## src/rtl/pc_fetch_if.sv

```systemverilog
// ---------------------------------------------------------------------------
// Module  : pc_fetch_if
// Brief   : Strobe, program-memory and status bundle between decoder/memory
//           side (master) and the fetch unit (slave).
// Revision: 1.0
// ---------------------------------------------------------------------------
`default_nettype none

interface pc_fetch_if #(
  parameter int PC_WIDTH    = 13,
  parameter int STACK_DEPTH = 8
);
  localparam int c_DEPTH_W = $clog2(STACK_DEPTH) + 1;

  logic                 pc_incr_en;
  logic                 pc_j_en;
  logic                 pc_call_en;
  logic                 pc_ret_en;
  logic                 pcl_wr_en;
  logic [7:0]           pcl_wr_data;
  logic [4:0]           pclath;
  logic                 instr_rd_en;
  logic                 instr_flush;
  logic [PC_WIDTH-1:0]  prog_addr;
  logic [13:0]          prog_data;
  logic [13:0]          instr_current;
  logic [PC_WIDTH-1:0]  pc;
  logic [c_DEPTH_W-1:0] stack_depth;
  logic                 stack_ovf;
  logic                 stack_unf;

  modport master (
    output pc_incr_en, pc_j_en, pc_call_en, pc_ret_en, pcl_wr_en, pcl_wr_data,
           pclath, instr_rd_en, instr_flush, prog_data,
    input  prog_addr, instr_current, pc, stack_depth, stack_ovf, stack_unf
  );

  modport slave (
    input  pc_incr_en, pc_j_en, pc_call_en, pc_ret_en, pcl_wr_en, pcl_wr_data,
           pclath, instr_rd_en, instr_flush, prog_data,
    output prog_addr, instr_current, pc, stack_depth, stack_ovf, stack_unf
  );
endinterface

`default_nettype wire

```

## src/rtl/pc_fetch_unit.sv

```systemverilog
// ---------------------------------------------------------------------------
// Module  : pc_fetch_unit
// Brief   : PIC16F program counter, circular return stack and instruction
//           register feeding the instruction decoder.
// Revision: 1.0
// ---------------------------------------------------------------------------
`default_nettype none

module pc_fetch_unit #(
  parameter int                PC_WIDTH     = 13,
  parameter int                STACK_DEPTH  = 8,
  parameter logic [PC_WIDTH-1:0] RESET_VECTOR = 13'h000,
  parameter logic [13:0]       NOP_WORD     = 14'h0000
) (
  input  wire logic  clk,
  input  wire logic  rst,
  pc_fetch_if.slave  bus
);

  localparam int c_SP_W    = $clog2(STACK_DEPTH);
  localparam int c_DEPTH_W = c_SP_W + 1;
  localparam logic [c_DEPTH_W-1:0] c_FULL = c_DEPTH_W'(STACK_DEPTH);

  logic [PC_WIDTH-1:0]  r_pc;
  logic [13:0]          r_ir;
  logic [c_SP_W-1:0]    r_sp;
  logic [c_DEPTH_W-1:0] r_depth;
  logic                 r_ovf;
  logic                 r_unf;
  logic [PC_WIDTH-1:0]  r_stack [STACK_DEPTH];

  logic                 w_pop;
  logic                 w_push;
  logic [c_SP_W-1:0]    w_sp_dec;
  logic [PC_WIDTH-1:0]  w_jump_target;
  logic [PC_WIDTH-1:0]  w_pcl_target;
  logic [PC_WIDTH-1:0]  w_pc_next;
  logic [13:0]          w_ir_next;

  // A return on the same edge as a call suppresses the push entirely.
  assign w_pop         = bus.pc_ret_en;
  assign w_push        = bus.pc_call_en & bus.pc_j_en & ~bus.pc_ret_en;
  assign w_sp_dec      = r_sp - c_SP_W'(1);
  assign w_jump_target = PC_WIDTH'({bus.pclath[4:3], r_ir[10:0]});
  assign w_pcl_target  = PC_WIDTH'({bus.pclath, bus.pcl_wr_data});

  always_comb begin
    w_pc_next = r_pc;
    if (w_pop) begin
      w_pc_next = r_stack[w_sp_dec];
    end else if (bus.pc_j_en) begin
      w_pc_next = w_jump_target;
    end else if (bus.pcl_wr_en) begin
      w_pc_next = w_pcl_target;
    end else if (bus.pc_incr_en) begin
      w_pc_next = r_pc + PC_WIDTH'(1);
    end
  end

  always_comb begin
    w_ir_next = r_ir;
    if (bus.instr_flush) begin
      w_ir_next = NOP_WORD;
    end else if (bus.instr_rd_en) begin
      w_ir_next = bus.prog_data;
    end
  end

  always_ff @(posedge clk or posedge rst) begin
    if (rst) begin
      r_pc <= RESET_VECTOR;
      r_ir <= NOP_WORD;
    end else begin
      r_pc <= w_pc_next;
      r_ir <= w_ir_next;
    end
  end

  // Depth saturates at both ends while sp keeps wrapping, so an overflow
  // overwrites the oldest entry and an underflow re-reads a stale one.
  always_ff @(posedge clk or posedge rst) begin
    if (rst) begin
      r_sp    <= '0;
      r_depth <= '0;
      r_ovf   <= 1'b0;
      r_unf   <= 1'b0;
    end else if (w_pop) begin
      r_sp <= w_sp_dec;
      if (r_depth == '0) begin
        r_unf <= 1'b1;
      end else begin
        r_depth <= r_depth - c_DEPTH_W'(1);
      end
    end else if (w_push) begin
      r_sp <= r_sp + c_SP_W'(1);
      if (r_depth == c_FULL) begin
        r_ovf <= 1'b1;
      end else begin
        r_depth <= r_depth + c_DEPTH_W'(1);
      end
    end
  end

  always_ff @(posedge clk) begin
    if (w_push) begin
      r_stack[r_sp] <= r_pc;
    end
  end

  assign bus.prog_addr     = r_pc;
  assign bus.pc            = r_pc;
  assign bus.instr_current = r_ir;
  assign bus.stack_depth   = r_depth;
  assign bus.stack_ovf     = r_ovf;
  assign bus.stack_unf     = r_unf;

endmodule

`default_nettype wire
```

## src/flat_wrapper.sv

```systemverilog
// flat-port wrapper written by rule: the top's interface ports become plain ports
module pc_fetch_unit_flat 
#(
  parameter int                PC_WIDTH     = 13,
  parameter int                STACK_DEPTH  = 8,
  parameter logic [PC_WIDTH-1:0] RESET_VECTOR = 13'h000,
  parameter logic [13:0]       NOP_WORD     = 14'h0000
)
  (clk, rst, bus_pc_incr_en, bus_pc_j_en, bus_pc_call_en, bus_pc_ret_en, bus_pcl_wr_en, bus_pcl_wr_data, bus_pclath, bus_instr_rd_en, bus_instr_flush, bus_prog_data, bus_prog_addr, bus_instr_current, bus_pc, bus_stack_depth, bus_stack_ovf, bus_stack_unf);
  pc_fetch_if #(.PC_WIDTH(PC_WIDTH), .STACK_DEPTH(STACK_DEPTH)) bus_i ();
  input  wire logic clk;
  input  wire logic rst;
  input wire logic [$bits(bus_i.pc_incr_en)-1:0] bus_pc_incr_en;
  input wire logic [$bits(bus_i.pc_j_en)-1:0] bus_pc_j_en;
  input wire logic [$bits(bus_i.pc_call_en)-1:0] bus_pc_call_en;
  input wire logic [$bits(bus_i.pc_ret_en)-1:0] bus_pc_ret_en;
  input wire logic [$bits(bus_i.pcl_wr_en)-1:0] bus_pcl_wr_en;
  input wire logic [$bits(bus_i.pcl_wr_data)-1:0] bus_pcl_wr_data;
  input wire logic [$bits(bus_i.pclath)-1:0] bus_pclath;
  input wire logic [$bits(bus_i.instr_rd_en)-1:0] bus_instr_rd_en;
  input wire logic [$bits(bus_i.instr_flush)-1:0] bus_instr_flush;
  input wire logic [$bits(bus_i.prog_data)-1:0] bus_prog_data;
  output wire logic [$bits(bus_i.prog_addr)-1:0] bus_prog_addr;
  output wire logic [$bits(bus_i.instr_current)-1:0] bus_instr_current;
  output wire logic [$bits(bus_i.pc)-1:0] bus_pc;
  output wire logic [$bits(bus_i.stack_depth)-1:0] bus_stack_depth;
  output wire logic [$bits(bus_i.stack_ovf)-1:0] bus_stack_ovf;
  output wire logic [$bits(bus_i.stack_unf)-1:0] bus_stack_unf;
  assign bus_i.pc_incr_en = bus_pc_incr_en;
  assign bus_i.pc_j_en = bus_pc_j_en;
  assign bus_i.pc_call_en = bus_pc_call_en;
  assign bus_i.pc_ret_en = bus_pc_ret_en;
  assign bus_i.pcl_wr_en = bus_pcl_wr_en;
  assign bus_i.pcl_wr_data = bus_pcl_wr_data;
  assign bus_i.pclath = bus_pclath;
  assign bus_i.instr_rd_en = bus_instr_rd_en;
  assign bus_i.instr_flush = bus_instr_flush;
  assign bus_i.prog_data = bus_prog_data;
  assign bus_prog_addr = bus_i.prog_addr;
  assign bus_instr_current = bus_i.instr_current;
  assign bus_pc = bus_i.pc;
  assign bus_stack_depth = bus_i.stack_depth;
  assign bus_stack_ovf = bus_i.stack_ovf;
  assign bus_stack_unf = bus_i.stack_unf;
  pc_fetch_unit #(.PC_WIDTH(PC_WIDTH), .STACK_DEPTH(STACK_DEPTH), .RESET_VECTOR(RESET_VECTOR), .NOP_WORD(NOP_WORD)) u_core (.clk(clk), .rst(rst), .bus(bus_i));
endmodule
```

## config.mk

```make
export PLATFORM = ihp-sg13g2
export DESIGN_NAME = pc_fetch_unit_flat
export DESIGN_NICKNAME = d
export VERILOG_FILES = /design/src/rtl/pc_fetch_if.sv /design/src/rtl/pc_fetch_unit.sv /design/src/flat_wrapper.sv
export SDC_FILE = /design/constraint.sdc
export NUM_CORES = 1
export LEC_CHECK = 0
export BUFFER_PORTS_ARGS = -buffer_cell sg13g2_buf_2
export CAP_MARGIN = 10
export CORE_MARGIN = 18
export CORE_UTILIZATION = 53
export CTS_CLUSTER_DIAMETER = 150
export DETAILED_ROUTE_END_ITERATION = 8
export PLACE_DENSITY = 0.78
export SLEW_MARGIN = 20
export SYNTH_ARGS = -nofsm -noshare
export SYNTH_HDL_FRONTEND = slang
export SYNTH_SLANG_ARGS = --single-unit
```

## constraint.sdc

```tcl
create_clock -name clk -period 1.25 [get_ports clk]
set_clock_uncertainty 0.05 [all_clocks]
set_input_delay 0.25 -clock clk [delete_from_list [all_inputs] [get_ports clk]]
set_output_delay 0.25 -clock clk [all_outputs]
set_load 0.1 [all_outputs]
```

==> PnR_summary.wiki, run 1 <==
{| class="wikitable"
! Metric !! Value
|-
| Chip height || 191 um
|-
| Number of well taps || 0
|-
| Power after layout || 20.0 mW
|-
| Synthesized instance count || 575
|-
| Final count of negative-setup-slack endpoints || 5
|-
| Total power density per cell area || 1210 nW/um^2
|-
| Sequential Power Share || 0.432
|-
| Die Width || 191 um
|-
| Total Wirelength || 27300 um
|-
| Tmin final || 1.31 ns
|-
| Final worst-path setup slack || -0.0597 ns
|-
| Startpoint of the worst register-to-register path || u_core.r_sp[1]
|-
| Number of top-level pins || 82
|-
| Unrepaired setup endpoints after global routing || true
|-
| Leftover overflow at the end of global routing || 0
|-
| Startpoint of the tightest hold check path || bus_prog_data[9]
|-
| Maximum buffer depth of the clock tree || 3
|-
| Number of buffers created by CTS || 49
|-
| Net switching share of the total power || 0.273
|-
| Antenna-violating nets left || 0
|-
| Net switching power || 5.47 mW
|-
| Most instantiated cells after synthesis || sg13g2_dfrbpq_1, sg13g2_mux2_1, sg13g2_buf_1, sg13g2_nand2_1, sg13g2_a21oi_1
|-
| Most numerous cell in the Yosys netlist || sg13g2_dfrbpq_1
|-
| Number of max-slew violations in the final report || 0
|-
| Depth of the worst register-to-register path || 7
|-
| N_diodes || 0
|-
| DRC Markers || 0
|-
| Antenna violations before repair || 0
|-
| Required time of the critical path || 1.44 ns
|-
| Via count of the first global-routing pass || 5583
|-
| Number of violations of the max-capacitance limit || 0
|-
| Maximum number of pins on one net before global-route repair || 17
|-
| Final GP Congestion || 0.486
|-
| Pleak || 579 nW
|-
| Share of power burned in the clock network || 0.273
|-
| Cell type contributing the most total cell area after synthesis || sg13g2_dfrbpq_1
|-
| Global-route wire length before repair || 41200 um
|-
| Hold Fails Final Rpt || 0
|-
| Worst Hold Slack || 0.0108 ns
|-
| Relative max-transition margin || 0.904
|-
| Critical register-to-register path endpoint || u_core.bus.pc[9]
|-
| Max rail drop VDD || 0.0128 V
|-
| Worst-path maximum fanout || 5
|-
| Post-synthesis sequential element count || 140
|-
| Predominant post-synthesis flop cell || sg13g2_dfrbpq_1
|-
| Worst min-delay path endpoint || u_core.bus.instr_current[9]
|-
| TritonCTS clock tree || built
|-
| Vias post-DR || 5396
|-
| Number of H-tree branching levels || 5
|-
| Reg clk slew, reported paths || 0.03 ns
|-
| Tcrit/Tclk final || 1.05
|-
| Minimum setup slack among reg-to-reg paths || -0.06 ns
|-
| Sum Neg Setup Slack || -0.107 ns
|-
| Crit path kind || reg -> reg
|-
| CTS sink count || 140
|-
| Cell at the root of the clock tree || sg13g2_buf_8
|-
| Dominant cells by area after synthesis || sg13g2_dfrbpq_1, sg13g2_mux2_1, sg13g2_mux4_1, sg13g2_buf_1, sg13g2_a21oi_1
|-
| Ratio of cells with drive above 1 in the final layout || 0.247
|-
| Transition time at the pin with the least slew margin || 0.240 ns
|-
| Classification of the worst-slack hold path || in -> reg
|-
| Number of unique standard cell types used by synthesis || 36
|-
| Highest clock rate || 0.764 GHz
|-
| Ys Warns || 1
|-
| Number of cells on the worst hold path || 3
|-
| Worst Path Arrival || 1.50 ns
|-
| Via-per-instance ratio || 6.23
|-
| Overall fraction of global-route tracks in use || 0.100
|-
| HPWL Detailed || 19200 um
|-
| Combinational power share || 0.294
|-
| Area overhead of the layout relative to synthesis || 31.2%
|-
| Critical path launch point type || flip-flop
|-
| Sequential element share of the synthesized area || 0.541
|-
| Violations in the final reports || fanout limit, setup timing
|-
| Max-fanout violation count || 1
|-
| Average size of a mapped cell || 22.0 um^2
|-
| Die outline area || 36300 um^2
|-
| Routed WL per cell || 31.5 um
|-
| Fraction of synthesized cell area taken by the top area cell type || 0.541
|-
| Int Power || 14.6 mW
|-
| Input/output buffers || 81
|-
| Cell row count || 40
|-
| Starting density of the core || 0.544
|-
| Mapped cell area || 12700 um^2
|-
| Final #Nets || 892
|-
| Skew-Pair Late Insertion Delay || 0.38 ns
|-
| Core ar. || 23300 um^2
|-
| Pre-Repair DR Iteration Count || 4
|-
| Run status || finished, violations left
|-
| Setup crit end kind || flip-flop
|-
| Initial detailed-routing violation count || 385
|}
state kept, by name, summed over array words and instances (netlist names):
signal / cells
u_core.bus.pc: 13
u_core.bus.instr_current: 14
u_core.r_stack: 104
u_core.bus.stack_ovf: 1
u_core.bus.stack_unf: 1
u_core.r_sp: 3
u_core.bus.stack_depth: 4
kinds of logic after synthesis:
family / count (synthesis) / synth area share
DFF: 140 / 0.541
muxes: 131 / 0.229
and+or+nand+nor: 117 / 0.0872
AOI/OAI and AO/OA: 88 / 0.0706
buffers and inverters: 87 / 0.0589
xor gates and xnor gates: 11 / 0.0126
other: 1 / 0.000573
stage by stage:
stage          setup WS, ns  area (um^2)  instances  utilization
2_1_floorplan       -0.0913        13500        678            -
3_3_place_gp        -0.0706        14400        789        0.620
3_5_place_dp         -0.138        14400        789        0.620
4_1_cts             -0.0393        16400        861        0.703
5_1_grt             -0.0874        16600        866        0.713
6_report            -0.0597        16600        866        0.713
cell usage in the layout (no fill, tap or decap), drive strengths merged, types with 10 or more instances in the layout:
| cell type | netlist | final |
|---|---|---|
| nand2 | 35 | 35 |
| buf | 67 | 237 |
| nand2b | 21 | 21 |
| dfrbpq | 140 | 140 |
| xnor2 | 10 | 10 |
| o21ai | 25 | 25 |
| a22oi | 17 | 17 |
| tiehi | 1 | 104 |
| mux2 | 105 | 105 |
| nor2 | 16 | 16 |
| mux4 | 26 | 26 |
| inv | 20 | 32 |
| a21oi | 31 | 31 |
metal layers:
metal / share of wire / GRT usage / wire [um]
Metal5: 0 / 0 / 0
Metal4: 0.028 / 0.00111 / 778
Metal3: 0.43 / 0.155 / 11800
Metal2: 0.54 / 0.256 / 14700
worst max-delay path by stage:
| stage | from | cells past startpoint | to | slack, ns |
|---|---|---|---|---|
| after floorplan | u_core.bus.pc[0] | 6 | u_core.bus.pc[12] | -0.09 |
| after global placement | bus_pc_j_en | 7 | u_core.r_stack[7][8] | -0.07 |
| after detailed placement | bus_pc_j_en | 7 | u_core.r_stack[7][8] | -0.14 |
| after CTS | u_core.bus.pc[7] | 2 | bus_pc[7] | -0.04 |
| after global routing | u_core.r_sp[0] | 7 | u_core.bus.pc[5] | -0.09 |
| final | u_core.r_sp[1] | 7 | u_core.bus.pc[9] | -0.06 |
what timing repair did:
item,CTS,global route
pin swaps,9,15
endpoints found under the setup margin,95,82
setup buffers,5,5
hold buffers,6,0
endpoints found under the hold margin,5,0
gates resized for setup,39,31
worst max-delay path: stages, from the launching register on:
cell and delay, ns:
sg13g2_dfrbpq_2 0.22, sg13g2_o21ai_1 0.20, sg13g2_and3_2 0.24, sg13g2_buf_8 0.10
sg13g2_buf_1 0.08, sg13g2_a22oi_1 0.08, sg13g2_a21o_1 0.12, sg13g2_a22oi_1 0.08
power by group through the flow:
stage               clock [mW]  combinational (mW)  sequential [mW]
finish                    5.48                5.90             8.66
global route              5.71                6.18             8.75
CTS                       5.48                5.57             8.64
detailed placement           0                5.19             8.65
global placement             0                5.09             8.58
floorplan                    0                3.58             9.03
cell type report:
cell class / instances / area, um^2
clock buffer: 49 / 1500
timing repair buffer: 194 / 2220
multi-input combinational: 347 / 5070
clock inverter: 12 / 65.3
sequential: 140 / 6880
fill: 895 / 6680
tie: 104 / 755
inverter: 20 / 114
(Power assumes the default switching activity.)
==> run 2, diff against run 1 <==
--- a/config.mk
+++ b/config.mk
@@ -5,12 +5,12 @@
 export SDC_FILE = /design/constraint.sdc
 export NUM_CORES = 1
 export LEC_CHECK = 0
-export BUFFER_PORTS_ARGS = -buffer_cell sg13g2_buf_2
 export CAP_MARGIN = 10
 export CORE_MARGIN = 18
-export CORE_UTILIZATION = 53
+export CORE_UTILIZATION = 56
 export CTS_CLUSTER_DIAMETER = 150
 export DETAILED_ROUTE_END_ITERATION = 8
+export DONT_BUFFER_PORTS = 1
 export PLACE_DENSITY = 0.78
 export SLEW_MARGIN = 20
 export SYNTH_ARGS = -nofsm -noshare
==> constraint.sdc (replaced) <==
create_clock -name clk -period 1.25 [get_ports clk]
set_clock_uncertainty 0.05 [all_clocks]
set_input_delay 0.25 -clock clk [delete_from_list [all_inputs] [get_ports clk]]
set_output_delay 0.25 -clock clk [all_outputs]
set_load 0.005 [all_outputs]
==> run 2 against run 1 <==
Against the previous run: the run ends with fanout limit unresolved; sequential power down 0.9%; combinational power down 30%; via count down 1.2%; clock power about the same; wire length down 2.1%; sequential share of layout area up 1.5 points.
==> PnR_summary.wiki, run 2 (same netlist as run 1, synthesis figures left out) <==
{| class="wikitable"
! Metric !! Value
|-
| Die outline area || 34700 um^2 (-4.4%)
|-
| Chip height || 186 um (-2.2%)
|-
| Max-fanout violation count || 1 (unchanged)
|-
| Final non-filler cell total || 807 (-6.8%)
|-
| Via count of the first global-routing pass || 5484 (-1.8%)
|-
| Number of H-tree branching levels || 5 (unchanged)
|-
| Vias post-DR || 5331 (-1.2%)
|-
| Worst-path maximum fanout || 5 (unchanged)
|-
| Max rail drop VDD || 0.0247 V (+93%)
|-
| Global-route wire length before repair || 40300 um (-2.4%)
|-
| Gr busiest metal || Metal2
|-
| Pleak || 530 nW (-8.5%)
|-
| Crit path kind || reg -> reg
|-
| Detail Route Metal3 WL || 11700 um (-0.63%)
|-
| Final #Nets || 833 (-6.6%)
|-
| Die Width || 186 um (-2.2%)
|-
| GRT Metal4 Usage || 0.00336 (+0.00226)
|-
| CTS sink count || 140 (unchanged)
|-
| Placed Cells || 706 (-11%)
|-
| Sum Neg Setup Slack || 0 ns (+0.107 ns)
|-
| Area overhead of the layout relative to synthesis || 26.3%
|-
| Commonest cells after routing, fill and taps aside || sg13g2_dfrbpq_1, sg13g2_mux2_1, sg13g2_tiehi, sg13g2_buf_1, sg13g2_buf_8
|-
| Number of buffers created by CTS || 49 (unchanged)
|-
| Leftover overflow at the end of global routing || 0 (unchanged)
|-
| Classification of the worst-slack hold path || in -> reg
|-
| Worst-case setup slack after placement || -0.103 ns (+0.0346 ns)
|-
| Pre-Repair DR Iteration Count || 4 (unchanged)
|-
| Antenna-violating nets left || 0 (unchanged)
|-
| Maximum number of pins on one net before global-route repair || 29 (+12)
|-
| Total Wirelength || 26700 um (-2.1%)
|-
| Worst Path Arrival || 1.42 ns (-0.08 ns)
|-
| Number of top-level pins || 82 (unchanged)
|-
| N_diodes || 0 (unchanged)
|-
| Skew-Pair Late Insertion Delay || 0.37 ns (about the same)
|-
| Final count of negative-setup-slack endpoints || 0 (-5)
|-
| Via-per-instance ratio || 6.61 (+6.0%)
|-
| Final worst-path setup slack || 0.0288 ns (+0.0884 ns)
|-
| Cell row count || 39 (-2.5%)
|-
| Number of max-slew violations in the final report || 0 (unchanged)
|-
| Ratio of cells with drive above 1 in the final layout || 0.154 (-0.0935)
|-
| Initial detailed-routing violation count || 374 (-2.9%)
|-
| Overall fraction of global-route tracks in use || 0.103 (+0.00287)
|-
| Most flops, register || u_core.r_stack
|-
| Cell at the root of the clock tree || sg13g2_buf_8
|-
| Violations in the final reports || fanout limit
|-
| Run status || finished, violations left
|-
| Number of violations of the max-capacitance limit || 0 (unchanged)
|-
| Tcrit/Tclk final || 0.977 (-0.0707)
|-
| FILL cells || 806 (-9.9%)
|-
| Input/output buffers || 0 (-100%)
|-
| Final GP Congestion || 0.452 (-7.0%)
|-
| Transition time at the pin with the least slew margin || 0.225 ns (-0.0150 ns)
|-
| HPWL Detailed || 18500 um (-3.4%)
|-
| Minimum setup slack among reg-to-reg paths || 0.03 ns (+0.09 ns)
|-
| Critical path launch point type || flip-flop
|-
| Final standard cell utilization of the core || 0.725 (+0.0117)
|-
| Metal2 Usage GRT || 0.261 (+0.00437)
|-
| Relative max-transition margin || 0.910 (+0.00599)
|-
| Starting density of the core || 0.574 (+0.0300)
|-
| Number of well taps || 0 (unchanged)
|-
| Tmin final || 1.22 ns (-0.0884 ns)
|-
| Worst min-delay path endpoint || u_core.bus.instr_current[13]
|-
| Antenna violations before repair || 0 (unchanged)
|-
| Worst Hold Slack || 0.0265 ns (+0.0157 ns)
|-
| Routed WL per cell || 33.1 um (+5.0%)
|-
| Highest clock rate || 0.819 GHz (+7.2%)
|-
| Maximum buffer depth of the clock tree || 3 (unchanged)
|-
| Setup crit end kind || flip-flop
|-
| Routed length on Metal2 || 13700 um (-7.2%)
|-
| Metal4 wire len || 1300 um (+67%)
|-
| Startpoint of the worst register-to-register path || u_core.bus.pc[3]
|-
| Final std cell area, no fill || 16000 um^2 (-3.7%)
|-
| Metal3 track utilization from global routing || 0.160 (+0.00437)
|-
| DRC Markers || 0 (unchanged)
|-
| Depth of the worst register-to-register path || 7 (unchanged)
|-
| TritonCTS clock tree || built
|-
| Number of cells on the worst hold path || 2 (-1)
|-
| Most common library cell in the layout ignoring fill and taps || sg13g2_dfrbpq_1
|-
| Total power density per cell area || 1140 nW/um^2 (-5.8%)
|-
| Hold Fails Final Rpt || 0 (unchanged)
|-
| DP Area || 13700 um^2 (-5.0%)
|-
| Startpoint of the tightest hold check path || bus_instr_rd_en
|-
| Reg clk slew, reported paths || 0.03 ns (about the same)
|-
| Required time of the critical path || 1.44 ns (about the same)
|-
| Number of flip-flops under the largest register name || 104 (unchanged)
|-
| Critical register-to-register path endpoint || u_core.bus.pc[12]
|-
| Power after layout || 18.2 mW (-9.2%)
|-
| Core ar. || 22100 um^2 (-5.2%)
|}
run 2: layout make-up:
cell class	count	area (um^2)	area share
clock buffers	49	1500	0.0940
clock inverters	12	65.3	0.00408
inverters	20	109	0.00680
multi-input cells	347	5080	0.317
flip-flops and latches	140	6870	0.429
tie cells	104	755	0.0472
repair buffers	135	1620	0.101
run 2: worst max-delay path by stage:
stage	from	to	slack, ns
floorplan	bus_pc_j_en	u_core.r_stack[3][4]	-0.07
global placement	bus_pc_j_en	u_core.r_stack[0][7]	-0.05
detailed placement	bus_pc_j_en	u_core.r_stack[0][3]	-0.10
CTS	u_core.bus.pc[10]	bus_prog_addr[10]	0.003
global route	u_core.bus.pc[3]	u_core.bus.pc[12]	-0.02
finish	u_core.bus.pc[3]	u_core.bus.pc[12]	0.03
run 2: what timing repair did:
item                                    4_1_cts  5_1_grt
endpoints found under the setup margin       14       63
setup buffers                                 0        4
hold endpoints to repair                     18        2
hold buffers                                 32        2
gates resized for setup                       8       27
pin swaps                                     0        7
run 2: critical path, cell delays in order, from the launching register on:
cell             delay [ns]
sg13g2_dfrbpq_1        0.23
sg13g2_nand4_1         0.13
sg13g2_buf_2           0.12
sg13g2_nor3_2          0.14
sg13g2_buf_1           0.14
sg13g2_a21oi_1         0.09
sg13g2_a22oi_1         0.08
sg13g2_a21o_1          0.12
run 2: routing by layer:
| layer | vias to the layer above | part of all wire |
|---|---|---|
| Metal5 | - | 0.00094 |
| Metal4 | 2 | 0.049 |
| Metal3 | 222 | 0.44 |
| Metal1 | 2520 | - |
| Metal2 | 2587 | 0.51 |
run 2: power by group:
part / switching [mW] / internal [mW] / total, mW
Clock: 1.65 / 3.82 / 5.47
Combinational: 1.75 / 2.38 / 4.14
Sequential: 0.613 / 7.97 / 8.58
==> run 3, diff against run 2 <==
--- a/config.mk
+++ b/config.mk
@@ -8,7 +8,6 @@
 export CAP_MARGIN = 10
 export CORE_MARGIN = 18
 export CORE_UTILIZATION = 56
-export CTS_CLUSTER_DIAMETER = 150
 export DETAILED_ROUTE_END_ITERATION = 8
 export DONT_BUFFER_PORTS = 1
 export PLACE_DENSITY = 0.78
==> constraint.sdc (replaced) <==
create_clock -name clk -period 1.25 [get_ports clk]
set_clock_uncertainty 0.05 [all_clocks]
set_input_delay 0.125 -clock clk [delete_from_list [all_inputs] [get_ports clk]]
set_output_delay 0.125 -clock clk [all_outputs]
set_load 0.005 [all_outputs]
==> run 3 against run 2 <==
Against the previous run: the run ends with hold timing, fanout limit, setup timing unresolved; sequential power about the same; wire length is 15% higher; via count is 7.8% higher; clock-buffer cell count unchanged; sequential share of layout area fell by 1.5 points; power up 1.3%; first-iteration DRC count rose by 41%; utilization increased by 2.6 points; register-to-register slack worse by 0.08 ns; clock power up 2%; non-clock buffer count up 42; largest power group unchanged; highest routed layer unchanged.
==> PnR_summary.wiki, run 3 (same netlist as run 1, synthesis figures left out) <==
{| class="wikitable"
! Metric !! Value
|-
| Cell row count || 39 (unchanged)
|-
| Startpoint of the tightest hold check path || bus_pcl_wr_en
|-
| Initial detailed-routing violation count || 529 (+41%)
|-
| Input/output buffers || 0 (unchanged)
|-
| Delay of the slowest cell on the worst path || 0.20 ns (-0.03 ns)
|-
| Total power density per cell area || 1110 nW/um^2 (-2.2%)
|-
| Transition time at the pin with the least slew margin || 0.250 ns (+0.0255 ns)
|-
| Critical path launch point type || flip-flop
|-
| Violations in the final reports || hold timing, fanout limit, setup timing
|-
| Highest clock rate || 0.769 GHz (-6.1%)
|-
| Ratio of cells with drive above 1 in the final layout || 0.151 (-0.00289)
|-
| Reg clk slew, reported paths || 0.03 ns (about the same)
|-
| Slowest cell on the critical path || sg13g2_dfrbpq_2
|-
| Maximum number of pins on one net before global-route repair || 29 (unchanged)
|-
| Final worst-path setup slack || -0.0505 ns (-0.0793 ns)
|-
| Run status || finished, violations left
|-
| Unrepaired setup endpoints after global routing || true
|-
| Pleak || 516 nW (-2.7%)
|-
| Leftover overflow at the end of global routing || 0 (unchanged)
|-
| Max-fanout violation count || 1 (unchanged)
|-
| Starting density of the core || 0.574 (unchanged)
|-
| Number of well taps || 0 (unchanged)
|-
| N_diodes || 0 (unchanged)
|-
| Sum Neg Setup Slack || -0.870 ns (-0.870 ns)
|-
| Net switching share of the total power || 0.229 (+0.00823)
|-
| Maximum buffer depth of the clock tree || 3 (unchanged)
|-
| Crit path top cell by count || sg13g2_buf_8
|-
| Max rail drop VDD || 0.0133 V (-46%)
|-
| Combined buffer and inverter count along the critical path || 6 (+4)
|-
| TritonCTS clock tree || built
|-
| Int Power || 14.2 mW (+0.24%)
|-
| Final #Nets || 875 (+5.0%)
|-
| HPWL Detailed || 18600 um (about the same)
|-
| Most flops, register || u_core.r_stack
|-
| Die Width || 186 um (unchanged)
|-
| Antenna-violating nets left || 0 (unchanged)
|-
| Skew-Pair Late Insertion Delay || 0.37 ns (about the same)
|-
| Kind of cell adding the most delay to the critical path || buffers and inverters
|-
| Sequential Power Share || 0.465 (-0.007)
|-
| Most common library cell in the layout ignoring fill and taps || sg13g2_dfrbpq_1
|-
| Area overhead of the layout relative to synthesis || 30.9%
|-
| Worst Hold Slack || -0.107 ns (-0.134 ns)
|-
| Die outline area || 34700 um^2 (unchanged)
|-
| Relative max-transition margin || 0.900 (-0.0102)
|-
| Worst min-delay path endpoint || u_core.bus.pc[7]
|-
| Share of power burned in the clock network || 0.302 (about the same)
|-
| Start point of the critical path || u_core.r_sp[0]
|-
| Routed WL per cell || 36.1 um (+9.0%)
|-
| Minimum setup slack among reg-to-reg paths || -0.05 ns (-0.08 ns)
|-
| Critical register-to-register path endpoint || u_core.r_stack[5][4]
|-
| Number of buffers created by CTS || 49 (unchanged)
|-
| Number of top-level pins || 82 (unchanged)
|-
| Startpoint of the worst register-to-register path || u_core.r_sp[0]
|-
| Required time of the critical path || 1.45 ns (about the same)
|-
| Tmin final || 1.30 ns (+0.0793 ns)
|-
| Series of cell instances along the critical path || buf_8, buf_1, buf_8, nand2_2, buf_4, nor2_2, buf_2, buf_8, mux2_1
|-
| Cell at the root of the clock tree || sg13g2_buf_8
|-
| Overall fraction of global-route tracks in use || 0.111 (+0.00776)
|-
| Pre-Repair DR Iteration Count || 6 (+2)
|-
| FILL cells || 738 (-8.4%)
|-
| Via-per-instance ratio || 6.77 (+2.5%)
|-
| Core ar. || 22100 um^2 (unchanged)
|-
| Number of max-slew violations in the final report || 0 (unchanged)
|-
| Setup crit end kind || flip-flop
|-
| CTS sink count || 140 (unchanged)
|-
| Worst-path maximum fanout || 7 (+2)
|-
| Commonest cells after routing, fill and taps aside || sg13g2_dfrbpq_1, sg13g2_mux2_1, sg13g2_tiehi, sg13g2_dlygate4sd3_1, sg13g2_buf_1
|-
| Number of H-tree branching levels || 5 (unchanged)
|-
| Number of cells on the worst hold path || 2 (unchanged)
|-
| Combinational power share || 0.232 (+0.005)
|-
| Via count of the first global-routing pass || 5504 (+0.36%)
|-
| DRC Markers || 0 (unchanged)
|-
| Crit path kind || reg -> reg
|-
| Antenna violations before repair || 0 (unchanged)
|-
| Worst Path Arrival || 1.50 ns (+0.08 ns)
|-
| Depth of the worst register-to-register path || 9 (+2)
|-
| Hold Fails Final Rpt || 9 (+9)
|-
| Power after layout || 18.4 mW (+1.3%)
|-
| Chip height || 186 um (unchanged)
|-
| Total Wirelength || 30600 um (+15%)
|-
| Final GP Congestion || 0.451 (-0.29%)
|-
| Net switching power || 4.22 mW (+5.1%)
|-
| Tcrit/Tclk final || 1.04 (+0.0634)
|-
| Global-route wire length before repair || 42500 um (+5.6%)
|-
| Number of flip-flops under the largest register name || 104 (unchanged)
|-
| Final count of negative-setup-slack endpoints || 28 (+28)
|-
| Vias post-DR || 5749 (+7.8%)
|-
| Number of violations of the max-capacitance limit || 0 (unchanged)
|-
| Classification of the worst-slack hold path || in -> reg
|}
## run 3: cell count changes in the layout (fill, tap and decap cells not counted), sizes merged
cell	before	now
dlygate4sd3	33	62
buf	151	163
dlygate4sd2	0	1
## run 3: worst max path at each step
stage                                       to  slack [ns]  cells past startpoint
after floorplan               u_core.bus.pc[4]        0.01                      6
after global placement    u_core.r_stack[0][6]       -0.03                      6
after detailed placement  u_core.r_stack[3][8]       -0.04                      6
after CTS                     u_core.bus.pc[5]       -0.04                      8
after global routing      u_core.r_stack[5][4]       -0.09                      9
final                     u_core.r_stack[5][4]       -0.05                      9
## run 3: layout make-up
class	count	area, um^2	share of cell area
multi-input cells	347	5080	0.306
clock inverters	12	65.3	0.00394
repair buffers	177	2200	0.133
flip-flops and latches	140	6870	0.414
clock buffers	49	1500	0.0907
tie cells	104	755	0.0455
inverters	20	112	0.00678
## run 3: stage by stage
| stage | cell area (um^2) | instances | setup WS (ns) | util |
|---|---|---|---|---|
| 2_1_floorplan | 13400 | 678 | 0.0141 | - |
| 4_1_cts | 16100 | 822 | -0.0361 | 0.728 |
| 6_report | 16600 | 849 | -0.0505 | 0.751 |
| 5_1_grt | 16600 | 849 | -0.0938 | 0.751 |
| 3_5_place_dp | 13500 | 702 | -0.0445 | 0.614 |
| 3_3_place_gp | 13500 | 702 | -0.0265 | 0.614 |
## run 3: timing repair
item | in CTS | in global routing
resized for setup | 3 | 62
setup buffers | 2 | 21
pin swaps | 2 | 20
endpoints found under the setup margin | 51 | 89
endpoints found under the hold margin | 34 | 9
hold buffers | 57 | 7
## run 3: per-layer routing
layer,wire (um),global-route usage,up-vias
Metal4,2600,0.00492,7
Metal5,47,0,-
Metal2,15500,0.291,2755
Metal3,12500,0.163,381
Metal1,-,-,2606
## run 3: power groups by stage
| stage | clock network (mW) | registers [mW] | logic (mW) |
|---|---|---|---|
| 5_1_grt | 5.81 | 8.66 | 4.55 |
| 2_1_floorplan | 0 | 8.33 | 2.98 |
| 3_3_place_gp | 0 | 8.51 | 3.61 |
| 4_1_cts | 5.49 | 8.52 | 3.90 |
| 6_report | 5.57 | 8.57 | 4.28 |
| 3_5_place_dp | 0 | 8.55 | 3.70 |
